$ cat src/rtl/q5_serial_neg_mc.sv
// N lock-stepped LSB-first serial channels: collect a W-bit word, then replay it passed, negated or made absolute.
// Output starts W cycles after the first input bit; input gaps never stall the output stream.
module q5_serial_neg_mc #(
   parameter int W = 8,
   parameter int N = 4
) (
   input  logic         clk,
   input  logic         rst,
   input  logic         in_valid,
   input  logic         in_sof,
   input  logic [N-1:0] in_bit,
   input  logic [1:0]   mode,
   output logic         out_valid,
   output logic         out_sof,
   output logic         out_eow,
   output logic [N-1:0] out_bit,
   output logic [N-1:0] ovf,
   output logic         err_frame
);
   localparam int CW = (W > 1) ? $clog2(W) : 1;
   localparam logic [CW-1:0] LAST = CW'(W - 1);

   typedef enum logic {I_IDLE, I_COLLECT} ist_t;
   typedef enum logic {O_IDLE, O_SEND} ost_t;

   ist_t                r_ist, w_ist;
   logic [CW-1:0]       r_icnt, w_icnt;
   logic [N-1:0][W-1:0] r_iword, w_iword;
   logic [1:0]          r_imode, w_imode;
   ost_t                r_ost, w_ost;
   logic [CW-1:0]       r_ocnt, w_ocnt;
   logic [N-1:0][W-1:0] r_oword, w_oword;
   logic [1:0]          r_omode, w_omode;
   logic [N-1:0]        r_seen, w_seen;
   logic                r_err, w_err;
   logic                w_load;
   logic [N-1:0]        w_cur;
   logic [N-1:0]        w_neg;

   always_ff @(posedge clk) begin
      if (rst) begin
         r_ist   <= I_IDLE;
         r_icnt  <= '0;
         r_iword <= '0;
         r_imode <= '0;
         r_ost   <= O_IDLE;
         r_ocnt  <= '0;
         r_oword <= '0;
         r_omode <= '0;
         r_seen  <= '0;
         r_err   <= 1'b0;
      end else begin
         r_ist   <= w_ist;
         r_icnt  <= w_icnt;
         r_iword <= w_iword;
         r_imode <= w_imode;
         r_ost   <= w_ost;
         r_ocnt  <= w_ocnt;
         r_oword <= w_oword;
         r_omode <= w_omode;
         r_seen  <= w_seen;
         r_err   <= w_err;
      end
   end

   always_comb begin
      for (int c = 0; c < N; c++) begin
         w_cur[c] = r_oword[c][r_ocnt];
         w_neg[c] = (r_omode == 2'b01) || ((r_omode == 2'b10) && r_oword[c][W-1]);
      end
   end

   always_comb begin
      w_ist   = r_ist;
      w_icnt  = r_icnt;
      w_iword = r_iword;
      w_imode = r_imode;
      w_ost   = r_ost;
      w_ocnt  = r_ocnt;
      w_oword = r_oword;
      w_omode = r_omode;
      w_seen  = r_seen;
      w_err   = 1'b0;
      w_load  = 1'b0;

      // A fresh sof always restarts collection; a sof landing mid-word is a framing error.
      if (in_valid) begin
         if (in_sof) begin
            for (int c = 0; c < N; c++) w_iword[c][0] = in_bit[c];
            w_imode = mode;
            w_icnt  = CW'(1);
            w_ist   = I_COLLECT;
            w_err   = (r_ist == I_COLLECT);
         end else if (r_ist == I_IDLE) begin
            w_err = 1'b1;
         end else begin
            for (int c = 0; c < N; c++) w_iword[c][r_icnt] = in_bit[c];
            if (r_icnt == LAST) begin
               w_load = 1'b1;
               w_ist  = I_IDLE;
               w_icnt = '0;
            end else begin
               w_icnt = r_icnt + 1'b1;
            end
         end
      end

      if (w_load) begin
         w_ost   = O_SEND;
         w_ocnt  = '0;
         w_oword = w_iword;
         w_omode = r_imode;
         w_seen  = '0;
      end else if (r_ost == O_SEND) begin
         // Serial two's complement: bits after the first 1 get inverted.
         w_seen = r_seen | w_cur;
         if (r_ocnt == LAST) begin
            w_ost  = O_IDLE;
            w_ocnt = '0;
         end else begin
            w_ocnt = r_ocnt + 1'b1;
         end
      end
   end

   always_comb begin
      out_valid = (r_ost == O_SEND);
      out_sof   = 1'b0;
      out_eow   = 1'b0;
      out_bit   = '0;
      ovf       = '0;
      if (r_ost == O_SEND) begin
         out_sof = (r_ocnt == '0);
         out_eow = (r_ocnt == LAST);
         out_bit = w_cur ^ (w_neg & r_seen);
         for (int c = 0; c < N; c++)
            ovf[c] = (r_ocnt == LAST) && (r_omode == 2'b01 || r_omode == 2'b10)
                     && (r_oword[c] == {1'b1, {(W-1){1'b0}}});
      end
      err_frame = r_err;
   end
endmodule

$ cat config.mk
export PLATFORM = asap7
export DESIGN_NAME = q5_serial_neg_mc
export DESIGN_NICKNAME = d
export VERILOG_FILES = /design/src/rtl/q5_serial_neg_mc.sv
export SDC_FILE = /design/constraint.sdc
export NUM_CORES = 1
export LEC_CHECK = 0
export BUFFER_PORTS_ARGS = -buffer_cell BUFx2_ASAP7_75t_R
export CORE_ASPECT_RATIO = 0.7
export CORE_MARGIN = 2
export CORE_UTILIZATION = 25
export CORNER = TC
export CTS_CLUSTER_DIAMETER = 5
export CTS_CLUSTER_SIZE = 16
export DETAILED_ROUTE_END_ITERATION = 8
export RECOVER_POWER = 50
export SLEW_MARGIN = 20
export SYNTH_ARGS = -nofsm -noshare
export SYNTH_HDL_FRONTEND = slang
export SYNTH_SLANG_ARGS = --single-unit
$ cat constraint.sdc
# times in ps, capacitances in fF
create_clock -name clk -period 325 [get_ports clk]
set_input_delay 0 -clock clk [delete_from_list [all_inputs] [get_ports clk]]
set_output_delay 0 -clock clk [all_outputs]
set_load 1 [all_outputs]
==> run summary, run 1 <==
After floorplanning, the core was sized to cover 214 µm². The worst path in the final design needs a cycle of 320 ps, including I/O delays and setup. Wire segments on M3 add up to 444 µm in the final route.

The chip height came out at 16.4 µm. The logs give 38 ps for the internal reg-to-reg setup slack and 54.7 µm² for the mapped cell area. The logs give 3360 for the number of global-route vias before repair and 0 for the total count of max-transition violations in the final report. The biggest area contributor in the post-synthesis netlist is DFFHQNx1. CTS built an H-tree with a depth of 3. Dividing the detail-routed wire length by the instance count gives 2.15 µm.

The register cell area after layout is 22.5 µm², and the setup-violating endpoint count in the final report is 0. The worst slack at placement was 46.9 ps; the required time of the worst setup path was 325 ps. Counting the fill cells in the layout gives 928. The run gives 456 as the final net count.

Across the run, the number of max-cap violations was 0. In the routed layout, each cell is associated on average with a via count of 6.95. Across all hold checks on the routed design, the worst slack comes to 4.44 ps. The tools report the starting density of the core as 0.256.

Global routing finished with a remaining overflow of 0. The run finished with clean final reports. The longest clock path from root to sink contains 2 buffers.

The final setup slack of the worst path is 4.56 ps. The number of port buffers was 21. In this run the worst hold path is classified as in -> reg. IR analysis of the VDD net gives a maximum drop of 2240 µV. For this design the static power due to leakage is 58.3 nW.

Setup repair after global routing could not meet its margin everywhere. Classification of the worst setup path: reg -> out. The count of mapped cells out of synthesis was 416. In this run the critical register-to-register path is launched from r_ist.

For the worst clock skew, the log shows 3.98 ps. TritonCTS built the clock tree. The final wirelength came out at 1160 µm.

Antenna violation net count after detailed routing: 0. The worst setup path is captured at a primary output. Counting every sink on the clock net gives 77. The initial DRC count was 85. Compared with the post-synthesis result, the final layout area differs by 11.0%. The routed design uses 98 µm of M4 wire. Sorting the synthesized cells by area gives the leading types as DFFHQNx1 (41%), OA211x2 (9.0%), NAND2x1 (8.6%), AOI21x1 (5.5%), AO21x1 (4.3%). The endpoint of the worst-slack reg-to-reg timing path was r_oword[25]. The summed negative setup slack over all endpoints is 0 ps. The beginning of the critical path is r_ocnt[1].

The post-route clock period utilization was 0.986. Entering global routing, the biggest net connects 42 pins. The routed layout has 3760 vias. For the number of cells in the finished layout apart from fillers, the log shows 541. In the final layout, the multi-input gates occupy 27.8 µm². Portion of the post-synthesis area used by sequential elements: 0.410. For the overall fraction of global-route tracks in use, the log shows 0.0401.

The first global-routing pass estimated 1810 µm of wire. In this run the worst path has a maximum fanout of 30. The tools report the clock insertion delay at the later pin of the skew report as 65 ps.

The worst hold path was traced through 5 stages. The portion of synthesized cell area occupied by the leading cell type is 0.410. The max-slew headroom at the worst pin is 0.606, and the post-placement cell count is 505. In this run the count of I/O pins placed on the die edge is 22. The run gives 522 µW as the power consumption. The final RePlAce weighted congestion was 0.534. The logs give 608 µm for the detailed-routing wirelength on M2 and 3.12 GHz for the maximum clock frequency. The repair_antennas step left the layout with diodes totalling 0. The logs give 1 for the number of warnings reported in the yosys synthesis log and 0 for the number of remaining DRC errors. The number of different library cells used by synthesis comes to 26.

The fraction of final layout cells sized beyond drive strength 1 was 0.328. Register bit total from synthesis: 77. The end of the critical path was out_bit[3].

The tools report the half-perimeter wire length of the detailed placement result as 840 µm. The first-pass iteration count of the detailed router was 3; the total power divided by cell area was 8600 nW/µm². The net count after synthesis was 426; the transition at the pin with the smallest max-transition slack was 126 ps.

The die covers 355 µm². Total CTS buffers: 9. Clock root buffer: BUFx4. The depth of the worst register-to-register path came out at 5. The final number of hold-violating endpoints is 0.

The worst path arrival time was 320 ps; the clock edge transition at the registers on the reported setup and hold paths was 27 ps. The die is 21.7 µm wide. The floorplan has 45 rows. Per-instance average area after synthesis: 0.132 µm².

Category of the worst setup path launch point: a flop.
-- logic make-up (layout without fill, tap and decap cells) --
kind of cell / Yosys count / count (layout) / share of synthesized area
flip-flops: 77 / 77 / 0.410
buffers and inverters: 72 / 107 / 0.0794
XOR/XNOR: 2 / 2 / 0.00586
AO/OA/AOI/OAI: 132 / 132 / 0.280
AND/OR/NAND/NOR: 133 / 133 / 0.224
-- worst max-delay path, stage by stage, from the launching register on --
cell	delay, ps
DFFHQNx1	57
BUFx10	32
INVx4	18
AO211x2	26
OA211x2	39
OR4x1	39
NAND2x1	14
BUFx2	19
-- state kept, by name, indices dropped and copies added, names as in the netlist --
| signal | count |
|---|---|
| r_omode | 2 |
| err_frame | 1 |
| out_valid | 1 |
| r_icnt | 3 |
| r_ocnt | 3 |
| r_oword | 32 |
| r_iword | 28 |
| r_imode | 2 |
| r_ist | 1 |
| r_seen | 4 |
-- cell usage after synthesis, drive strengths merged --
master / n
OA21: 20
OR2: 3
XOR2: 2
OA211: 42
INV: 43
AO31: 1
NAND2: 55
AOI211: 11
NOR3: 2
OR3: 14
AO21: 27
AO211: 2
NOR2: 12
AOI21: 26
OAI21: 3
AND3: 16
AND4: 17
BUF: 29
DFFHQN: 77
OR4: 4
AND2: 10
-- placed cells by master, fill, tap and decap left out, drive strengths merged --
master | synthesis | final
AO31 | 1 | 1
BUF | 29 | 59
NAND2 | 55 | 55
AND3 | 16 | 16
AOI211 | 11 | 11
OA211 | 42 | 42
AO21 | 27 | 27
NOR3 | 2 | 2
AND4 | 17 | 17
NOR2 | 12 | 12
XOR2 | 2 | 2
DFFHQN | 77 | 77
OA21 | 20 | 20
INV | 43 | 48
AO211 | 2 | 2
OR3 | 14 | 14
OAI21 | 3 | 3
AOI21 | 26 | 26
OR4 | 4 | 4
AND2 | 10 | 10
OR2 | 3 | 3
-- routing by layer --
metal,GRT usage,up-vias,share of wire
M7,0,-,0
M6,0,0,0
M5,0.00722,0,0.0095
M4,0.0135,14,0.084
M3,0.0621,162,0.38
M2,0.113,2083,0.52
M1,-,1501,-
-- area by class of cell --
type,count,share of cell area
Timing Repair Buffer,48,0.0643
Clock buffer,11,0.0257
Inverter,43,0.0319
Sequential cell,77,0.370
Multi-Input combinational cell,267,0.458
Clock inverter,5,0.00768
Tap cell,90,0.0432
-- worst min path at each step --
stage	from	slack (ps)	endpoint
2_1_floorplan	mode[0]	19	r_imode[0]
3_3_place_gp	mode[1]	36	r_imode[1]
3_5_place_dp	mode[0]	36	r_imode[0]
4_1_cts	in_valid	0.6	r_icnt[2]
5_1_grt	in_valid	4	r_icnt[2]
6_report	in_sof	4	r_icnt[2]
-- power by group --
group          internal [mW]  total, mW  switching (mW)  leakage [nW]
clock                  0.102      0.210           0.108          2.66
sequential             0.282      0.284         0.00202          16.9
combinational         0.0115     0.0285          0.0170          38.8
total                  0.395      0.522           0.127          58.3
-- stage by stage --
step | cell area, µm² | utilization
after floorplan | 54.7 | -
after global routing | 60.7 | 0.284
final | 60.7 | 0.284
after CTS | 60.5 | 0.283
after detailed placement | 57.1 | 0.267
after global placement | 57.1 | 0.267
-- timing repair --
item / 4_1_cts / 5_1_grt
pin swaps: 0 / 1
hold buffers: 18 / 0
setup buffers: 0 / 2
endpoints found under the setup margin: 4 / 8
hold endpoints to repair: 18 / 0
resized for setup: 3 / 7
No activity file was read; power rests on OpenSTA's default activity.
==> run 2, diff against run 1 <==
--- a/config.mk
+++ b/config.mk
@@ -6,6 +6,8 @@
 export NUM_CORES = 1
 export LEC_CHECK = 0
 export BUFFER_PORTS_ARGS = -buffer_cell BUFx2_ASAP7_75t_R
+export CELL_PAD_IN_SITES_DETAIL_PLACEMENT = 1
+export CELL_PAD_IN_SITES_GLOBAL_PLACEMENT = 1
 export CORE_ASPECT_RATIO = 0.7
 export CORE_MARGIN = 2
 export CORE_UTILIZATION = 25
@@ -13,6 +15,7 @@
 export CTS_CLUSTER_DIAMETER = 5
 export CTS_CLUSTER_SIZE = 16
 export DETAILED_ROUTE_END_ITERATION = 8
+export PLACE_DENSITY_LB_ADDON = 0.1
 export RECOVER_POWER = 50
 export SLEW_MARGIN = 20
 export SYNTH_ARGS = -nofsm -noshare
==> run summary, run 2 (synthesized netlist as in run 1, its figures left out) <==
The post-placement cell count is 510 (was 505). The post-route clock period utilization is 0.997 (was 0.986), and the number of placed I/O pins is 22 (unchanged). The required time of the worst setup path came out at 325 ps (about the same). The beginning of the worst hold path was rst (was in_sof).

The routing layer with the top usage in global route is M2 (unchanged). Endpoint of the worst-slack reg-to-reg timing path: r_oword[5] (was r_oword[25]). The chip height came out at 16.4 µm (unchanged).

The total power divided by cell area was 8810 nW/µm² (was 8600 nW/µm²). Total count of max-transition violations in the final report: 0 (unchanged). For the clock insertion delay at the later pin of the skew report, the log shows 65 ps (about the same). Routed wire length per instance: 2.52 µm (was 2.15 µm). For the M4 track demand over resource in global routing, the log shows 0.0147 (was 0.0135). Number of remaining DRC errors: 0 (unchanged). The row count is 45 (unchanged), and the worst path arrival time is 324 ps (was 320 ps). The depth of the worst register-to-register path is 6 (was 5). The proportion of power drawn by the clock network is 0.430 (was 0.402).

The internal reg-to-reg setup slack is 16 ps (was 38 ps), and the worst hold margin is 1.40 ps (was 4.44 ps). The most frequent standard cell in the layout excluding fill and tap cells is DFFHQNx1 (unchanged). The fraction of final layout cells sized beyond drive strength 1 works out to 0.352 (was 0.328).

The register containing the most flip-flops in the final layout was r_oword (unchanged). The global-route wire length before repair is 2120 µm (was 1810 µm), and the area added between synthesis and finish is 14.0% (was 11.0%). The switching fraction of total power is 0.241 (was 0.244). The first-pass iteration count of the detailed router is 4 (was 3). The via density per instance is 6.94 (was 6.95). Leakage power summed over all cells: 61.1 nW (was 58.3 nW). Setup repair after global routing could not meet its margin everywhere. The largest fanout of any net on the critical path was 7 (was 30). Setup-violating endpoint count in the final report: 0 (unchanged).

The tools report the clock sink total as 77 (unchanged). The number of vias after detailed routing was 3838 (was 3760); the shortest clock period the worst path allows after layout was 324 ps (was 320 ps). The logs give 966 µm (was 840 µm) for the half-perimeter wire length of the detailed placement result and 0.0850 (was 0.0621) for the M3 global-route usage. The sequential share of power is 0.516 (was 0.543), and the transition at the pin with the smallest max-transition slack is 146 ps (was 126 ps). The flip-flop count of the largest register after layout is 32 (unchanged). The antenna violation net count after detailed routing is 0 (unchanged), and the number of levels in the clock H-tree is 3 (unchanged). Count of cells along the worst hold path: 3 (was 5).

The clock edge transition at the registers on the reported setup and hold paths is 26 ps (was 27 ps). Regs by FF count: r_oword (32), r_iword (28), r_seen (4) (unchanged). The final RePlAce weighted congestion is 0.535 (was 0.534), and the final wirelength is 1390 µm (was 1160 µm).

For the total CTS buffers, the log shows 9 (unchanged). The capture endpoint of the worst hold path was r_oword[27] (was r_icnt[2]). The max-slew headroom at the worst pin is 0.545 (was 0.606). The tools report the critical path endpoint category as a primary output (unchanged). The clock root buffer is BUFx4 (unchanged). The tools report the final global-route overflow total as 0 (unchanged). The run finished with clean final reports. The logs give 0 (unchanged) for the antenna diode instance count and 0 (unchanged) for the number of max-cap violations.

The cell-internal power is 417 µW (was 395 µW). The tools report the category of the worst setup path launch point as a flop (unchanged). The tools report the combinational fraction of design power as 0.055 (about the same). The tools report the maximum clock frequency as 3.08 GHz (was 3.12 GHz).

The logs give 3010 µV (was 2240 µV) for the worst IR drop on VDD and 33 (was 42) for the maximum number of pins on one net before global-route repair. The logs give 0.291 (was 0.284) for the final standard cell utilization of the core and 214 µm² (unchanged) for the area of the core. The tools report the worst reg2reg path startpoint as r_ist (unchanged).

The tools report the number of cells in the finished layout apart from fillers as 553 (was 541). The area of the die came out at 355 µm² (unchanged). The overall fraction of global-route tracks in use came out at 0.0485 (was 0.0401).

The beginning of the critical path was r_ocnt[1] (unchanged). The starting density of the core came out at 0.256 (unchanged). TritonCTS built the clock tree. The final number of hold-violating endpoints is 0 (unchanged), and the M2 track demand over resource is 0.126 (was 0.113).

For the summed negative setup slack over all endpoints, the log shows 0 ps (unchanged). The classification of the worst setup path is reg -> out (unchanged). The number of port buffers is 21 (unchanged).

For the worst clock skew, the log shows 4.35 ps (was 3.98 ps). The overall die width was 21.7 µm (unchanged). The tools report the number of global-route vias before repair as 3571 (was 3360). Leading cell types in the layout, fill and taps excluded: DFFHQNx1 (76), NAND2x1 (54), OA211x2 (42) (was DFFHQNx1 (77), NAND2x1 (54), OA211x2 (42)). The final net count is 468 (was 456). The worst hold path class is in -> reg (unchanged). Switching power total: 132 µW (was 127 µW).

The maximum buffer depth of the clock tree was 2 (unchanged). The initial DRC count was 77 (was 85).
run 2: cell count changes in the layout (fill, tap and decap cells not counted), moves of 2 or more:
cell    delta
BUFx2      +3
INVx5      -2
BUFx10     -2
BUFx3      +7
BUFx4f     +3
run 2: layer usage:
layer  up-vias  routed length (µm)
M1        1525                   -
M2        2184                 727
M3         107                 586
M4          22                  54
M5           0                  24
M6           0                   0
M7           -                   0
run 2: critical path: stages, from the launching register on:
cell	delay (ps)
DFFHQNx2	79
BUFx6f	31
AND2x4	20
AO211x2	22
OA211x2	38
OR4x1	37
NAND2x1	12
BUFx3	18
run 2: power by group through the flow:
stage                     combinational [mW]  clock, mW  sequential (mW)
after floorplan                       0.0211          0            0.295
after global placement                0.0269          0            0.296
after detailed placement              0.0268          0            0.296
after CTS                             0.0308      0.241            0.283
after global routing                  0.0323      0.250            0.283
final                                 0.0301      0.236            0.283
run 2: how the worst max path moves through the flow:
| stage | to | slack, ps |
|---|---|---|
| finish | out_bit[3] | 0.8 |
| global route | ovf[0] | -14 |
| CTS | out_bit[1] | -3 |
| detailed placement | r_oword[15] | 48 |
| global placement | r_oword[15] | 51 |
| floorplan | r_oword[13] | 86 |
run 2: timing repair:
action / 4_1_cts / 5_1_grt
pin swaps: 6 / 5
setup endpoints to repair: 4 / 8
setup buffers: 5 / 1
cloned: 2 / 0
hold buffers: 18 / 1
gates resized for setup: 10 / 5
hold endpoints to repair: 17 / 1
run 2: final cells by class:
| type | instances | area (µm²) |
|---|---|---|
| clock inverters | 4 | 0.583 |
| multi-input cells | 267 | 27.9 |
| clock buffers | 12 | 1.91 |
| well taps | 90 | 2.62 |
| inverters | 43 | 1.92 |
| flip-flops and latches | 77 | 22.5 |
| fillers | 1142 | 152 |
| repair buffers | 60 | 4.91 |
run 2: per-stage QoR:
stage	area [µm²]	total power, mW	worst slack (ps)
global route	62.3	0.565	-14.0
CTS	62.3	0.555	-2.66
finish	62.3	0.549	0.824
floorplan	54.7	0.316	85.7
global placement	57.6	0.323	50.8
detailed placement	57.6	0.322	48.1
==> run 3, diff against run 2 <==
--- a/config.mk
+++ b/config.mk
@@ -5,6 +5,7 @@
 export SDC_FILE = /design/constraint.sdc
 export NUM_CORES = 1
 export LEC_CHECK = 0
+export ABC_AREA = 1
 export BUFFER_PORTS_ARGS = -buffer_cell BUFx2_ASAP7_75t_R
 export CELL_PAD_IN_SITES_DETAIL_PLACEMENT = 1
 export CELL_PAD_IN_SITES_GLOBAL_PLACEMENT = 1
==> constraint.sdc (replaced) <==
# times in ps, capacitances in fF
create_clock -name clk -period 325 [get_ports clk]
set_input_delay 0 -clock clk [delete_from_list [all_inputs] [get_ports clk]]
set_output_delay 0 -clock clk [all_outputs]
set_load 5 [all_outputs]
==> run summary, run 3 <==
The run gives 0 (unchanged) as the antenna violation net count after detailed routing. The fraction of final layout cells sized beyond drive strength 1 was 0.237 (was 0.352). The number of vias after detailed routing came out at 4725 (was 3838). For the max-slew headroom at the worst pin, the log shows 0.397 (was 0.545). Classification of the worst setup path: reg -> out (unchanged).

The power consumption was 540 µW (was 549 µW). The tools report the beginning of the critical path as r_ocnt[0] (was r_ocnt[1]). The leakage power summed over all cells is 73.9 nW (was 61.1 nW), and the number of max-cap violations is 0 (unchanged). The worst path arrival time came out at 320 ps (was 324 ps). The portion of the post-synthesis area used by sequential elements is 0.345 (was 0.410), and the final global-route overflow total is 0 (unchanged). The tools report the worst reg2reg path startpoint as r_ist (unchanged). The worst hold path class is in -> reg (unchanged). Leading cell type by number of instances after synthesis: AOI21x1 (was DFFHQNx1). The final wirelength came out at 1720 µm (was 1390 µm). Leading cell types in the layout, fill and taps excluded: AOI21x1 (92), INVx1 (78), DFFHQNx1 (76) (was DFFHQNx1 (76), NAND2x1 (54), OA211x2 (42)).

The tools report the half-perimeter wire length of the detailed placement result as 1270 µm (was 966 µm). For the total count of max-transition violations in the final report, the log shows 0 (unchanged). The largest fanout of any net on the critical path came out at 8 (was 7). The required time of the worst setup path is 325 ps (about the same).

Clock root buffer: BUFx4 (unchanged). The end of the critical path was out_bit[0] (was out_bit[3]). The shortest clock period the worst path allows after layout was 320 ps (was 324 ps). Flip-flop cell with the highest count after synthesis: DFFHQNx1 (unchanged). The clock insertion delay at the later pin of the skew report is 66 ps (was 65 ps).

The number of global-route vias before repair came out at 4569 (was 3571). The maximum buffer depth of the clock tree was 2 (unchanged). The starting density of the core is 0.256 (about the same).

The setup-violating endpoint count in the final report is 0 (unchanged). The depth of the worst register-to-register path was 7 (was 6); the final RePlAce weighted congestion was 0.526 (was 0.535). The tools report the global-route wire length before repair as 2560 µm (was 2120 µm). The tools report the internal reg-to-reg setup slack as 12 ps (was 16 ps). For the area of the die, the log shows 408 µm² (was 355 µm²). The family of cells with the greatest summed delay on the critical path was buffers and inverters (was flip-flops).

The number of levels in the clock H-tree is 3 (unchanged), and the overall fraction of global-route tracks in use is 0.0517 (was 0.0485). Number of port buffers: 21 (unchanged). Category of the worst setup path launch point: a flop (unchanged).

Regs by FF count: r_oword (32), r_iword (28), r_seen (4) (unchanged). The final net count was 603 (was 468); the via density per instance was 6.79 (was 6.94). The maximum number of pins on one net before global-route repair is 39 (was 33). The final standard cell utilization of the core is 0.297 (was 0.291). The flow ran to the end, and the final reports show no timing, DRC or antenna violations. CP Cell Sequence: BUFx12f > BUFx12f > NOR2x2 > INVx2 > AOI21x1 > OAI21x1 > NAND3x1 > AOI21x1 > BUFx3 (was BUFx6f > AND2x4 > AO211x2 > OA211x2 > OR4x1 > NAND2x1 > BUFx3). The post-route clock period utilization is 0.985 (was 0.997), and the worst clock skew is 4.39 ps (was 4.35 ps).

The flip-flop count of the largest register after layout is 32 (unchanged). Most area-consuming cells after synthesis: DFFHQNx1 (34%), AOI21x1 (16%), OAI21x1 (9.7%), NOR2x1 (6.7%), NAND2x1 (6.2%) (was DFFHQNx1 (41%), OA211x2 (9.0%), NAND2x1 (8.6%), AOI21x1 (5.5%), AO21x1 (4.3%)). Most common library cells after synthesis: AOI21x1 (92), INVx1 (83), DFFHQNx1 (77) (was DFFHQNx1 (77), NAND2x1 (54), INVx1 (43)). The tools report the final number of hold-violating endpoints as 0 (unchanged).

The overall die width was 23.3 µm (was 21.7 µm). Register containing the most flip-flops in the final layout: r_oword (unchanged). The clock sink total is 77 (unchanged), and the number of remaining DRC errors is 0 (unchanged). The async set-reset flop share out of synthesis is 0 (unchanged).

For the mapped cell area, the log shows 65.2 µm² (was 54.7 µm²). Critical path endpoint category: a primary output (unchanged). The first-pass iteration count of the detailed router is 2 (was 4), and the count of mapped cells out of synthesis is 536 (was 416). The number of cells on the critical path works out to 9 (was 7).

The combined buffer and inverter count along the critical path is 4 (was 2). The number of placed I/O pins came out at 22 (unchanged). The run gives 0 (unchanged) as the antenna diode instance count.

The standard cell with the maximum stage delay on the critical path was DFFHQNx2 (unchanged). The transition at the pin with the smallest max-transition slack is 193 ps (was 146 ps). Number of warnings reported in the yosys synthesis log: 1 (unchanged). The row count was 49 (was 45); the worst IR drop on VDD was 2350 µV (was 3010 µV). TritonCTS built the clock tree.

The per-instance average area after synthesis was 0.122 µm² (was 0.132 µm²); the portion of synthesized cell area occupied by the leading cell type was 0.345 (was 0.410). The initial DRC count was 34 (was 77). The area added between synthesis and finish was 15.9% (was 14.0%); the net count after synthesis was 546 (was 426). The number of distinct standard cells referenced by the synthesized netlist was 27 (was 26). The routed wire length per instance was 2.48 µm (was 2.52 µm); the total power divided by cell area was 7150 nW/µm² (was 8810 nW/µm²). The total CTS buffers is 9 (unchanged). Setup repair after global routing could not meet its margin everywhere. Post-synthesis cell type with the largest combined area: DFFHQNx1 (unchanged). The chip height works out to 17.5 µm (was 16.4 µm). The register bit total from synthesis is 77 (unchanged), and the clock edge transition at the registers on the reported setup and hold paths is 24 ps (was 26 ps). Most frequent standard cell in the layout excluding fill and tap cells: AOI21x1 (was DFFHQNx1).

The area of the core was 254 µm² (was 214 µm²); the maximum clock frequency was 3.13 GHz (was 3.08 GHz). The maximum cell stage delay along the critical path came out at 86 ps (was 79 ps). Endpoint of the worst-slack reg-to-reg timing path: r_seen[0] (was r_oword[5]).
[run 3: changes by cell type after synthesis, moves of 8 or more]
cell	before	now
NOR2x1	10	50
OAI21x1	3	54
AO21x1	27	17
OA211x2	42	3
AOI211x1	11	2
INVx1	43	83
NAND2x1	54	46
AOI21x1	26	92
[run 3: logic make-up after synthesis]
logic type / after synthesis / synth area share
compound gates: 184 / 0.320
xor+xnor: 2 / 0.00492
buf+inv: 114 / 0.0947
simple gates: 159 / 0.236
flops: 77 / 0.345
[run 3: stage by stage]
stage / std cells / setup slack, ps / instance area, µm² / setup TNS, ps / hold slack, ps
4_1_cts: 682 / 0.00763 / 72.6 / 0 / 3.98
3_3_place_gp: 646 / 50.6 / 69.0 / 0 / 36.1
5_1_grt: 696 / -10.9 / 75.5 / -134 / 2.17
3_5_place_dp: 646 / 45.8 / 69.0 / 0 / 36.1
6_report: 696 / 5.03 / 75.5 / 0 / 3.55
2_1_floorplan: 536 / 56.2 / 65.2 / 0 / 19.4
[run 3: timing repair]
item / CTS / global route
gates cloned: 0 / 3
setup endpoints to repair: 4 / 7
hold buffers: 20 / 0
hold endpoints to repair: 32 / 0
resized for setup: 6 / 36
setup buffers: 0 / 11
pin swaps: 0 / 22
[run 3: worst min-delay path by stage]
stage	to	from	cells past startpoint
detailed placement	r_imode[1]	mode[1]	2
global route	r_icnt[2]	rst	4
floorplan	r_imode[0]	mode[0]	1
global placement	r_imode[0]	mode[0]	2
finish	r_icnt[2]	rst	4
CTS	r_iword[20]	in_bit[2]	5
[run 3: cell type report]
| cell class | count | area, µm² |
|---|---|---|
| clock buffers | 15 | 1.92 |
| well taps | 98 | 2.86 |
| flip-flops and latches | 77 | 22.5 |
| clock inverters | 1 | 0.0729 |
| fillers | 1375 | 179 |
| repair buffers | 73 | 6.98 |
| inverters | 87 | 3.98 |
| multi-input cells | 345 | 37.3 |
[run 3: worst reg2reg max path: cells and delay by family (launching register included)]
kind,cells,stage delay [ps]
buffers and inverters,2,65
flip-flops,1,75
AND/OR/NAND/NOR,4,143
AO/OA/AOI/OAI,1,17
[run 3: report_power, final]
group          leakage, nW  switching [mW]  internal, mW  total [mW]
Clock                 2.58           0.102         0.111       0.213
Combinational         54.4          0.0293        0.0133      0.0426
Sequential            17.0         0.00242         0.282       0.285
Total                 73.9           0.133         0.406       0.540
[run 3: per-layer routing]
metal | track usage | routed length, µm
M2 | 0.131 | 864
M3 | 0.0937 | 765
M4 | 0.0162 | 62
M5 | 0.0111 | 31
M6 | 0 | 0
M7 | 0 | 0
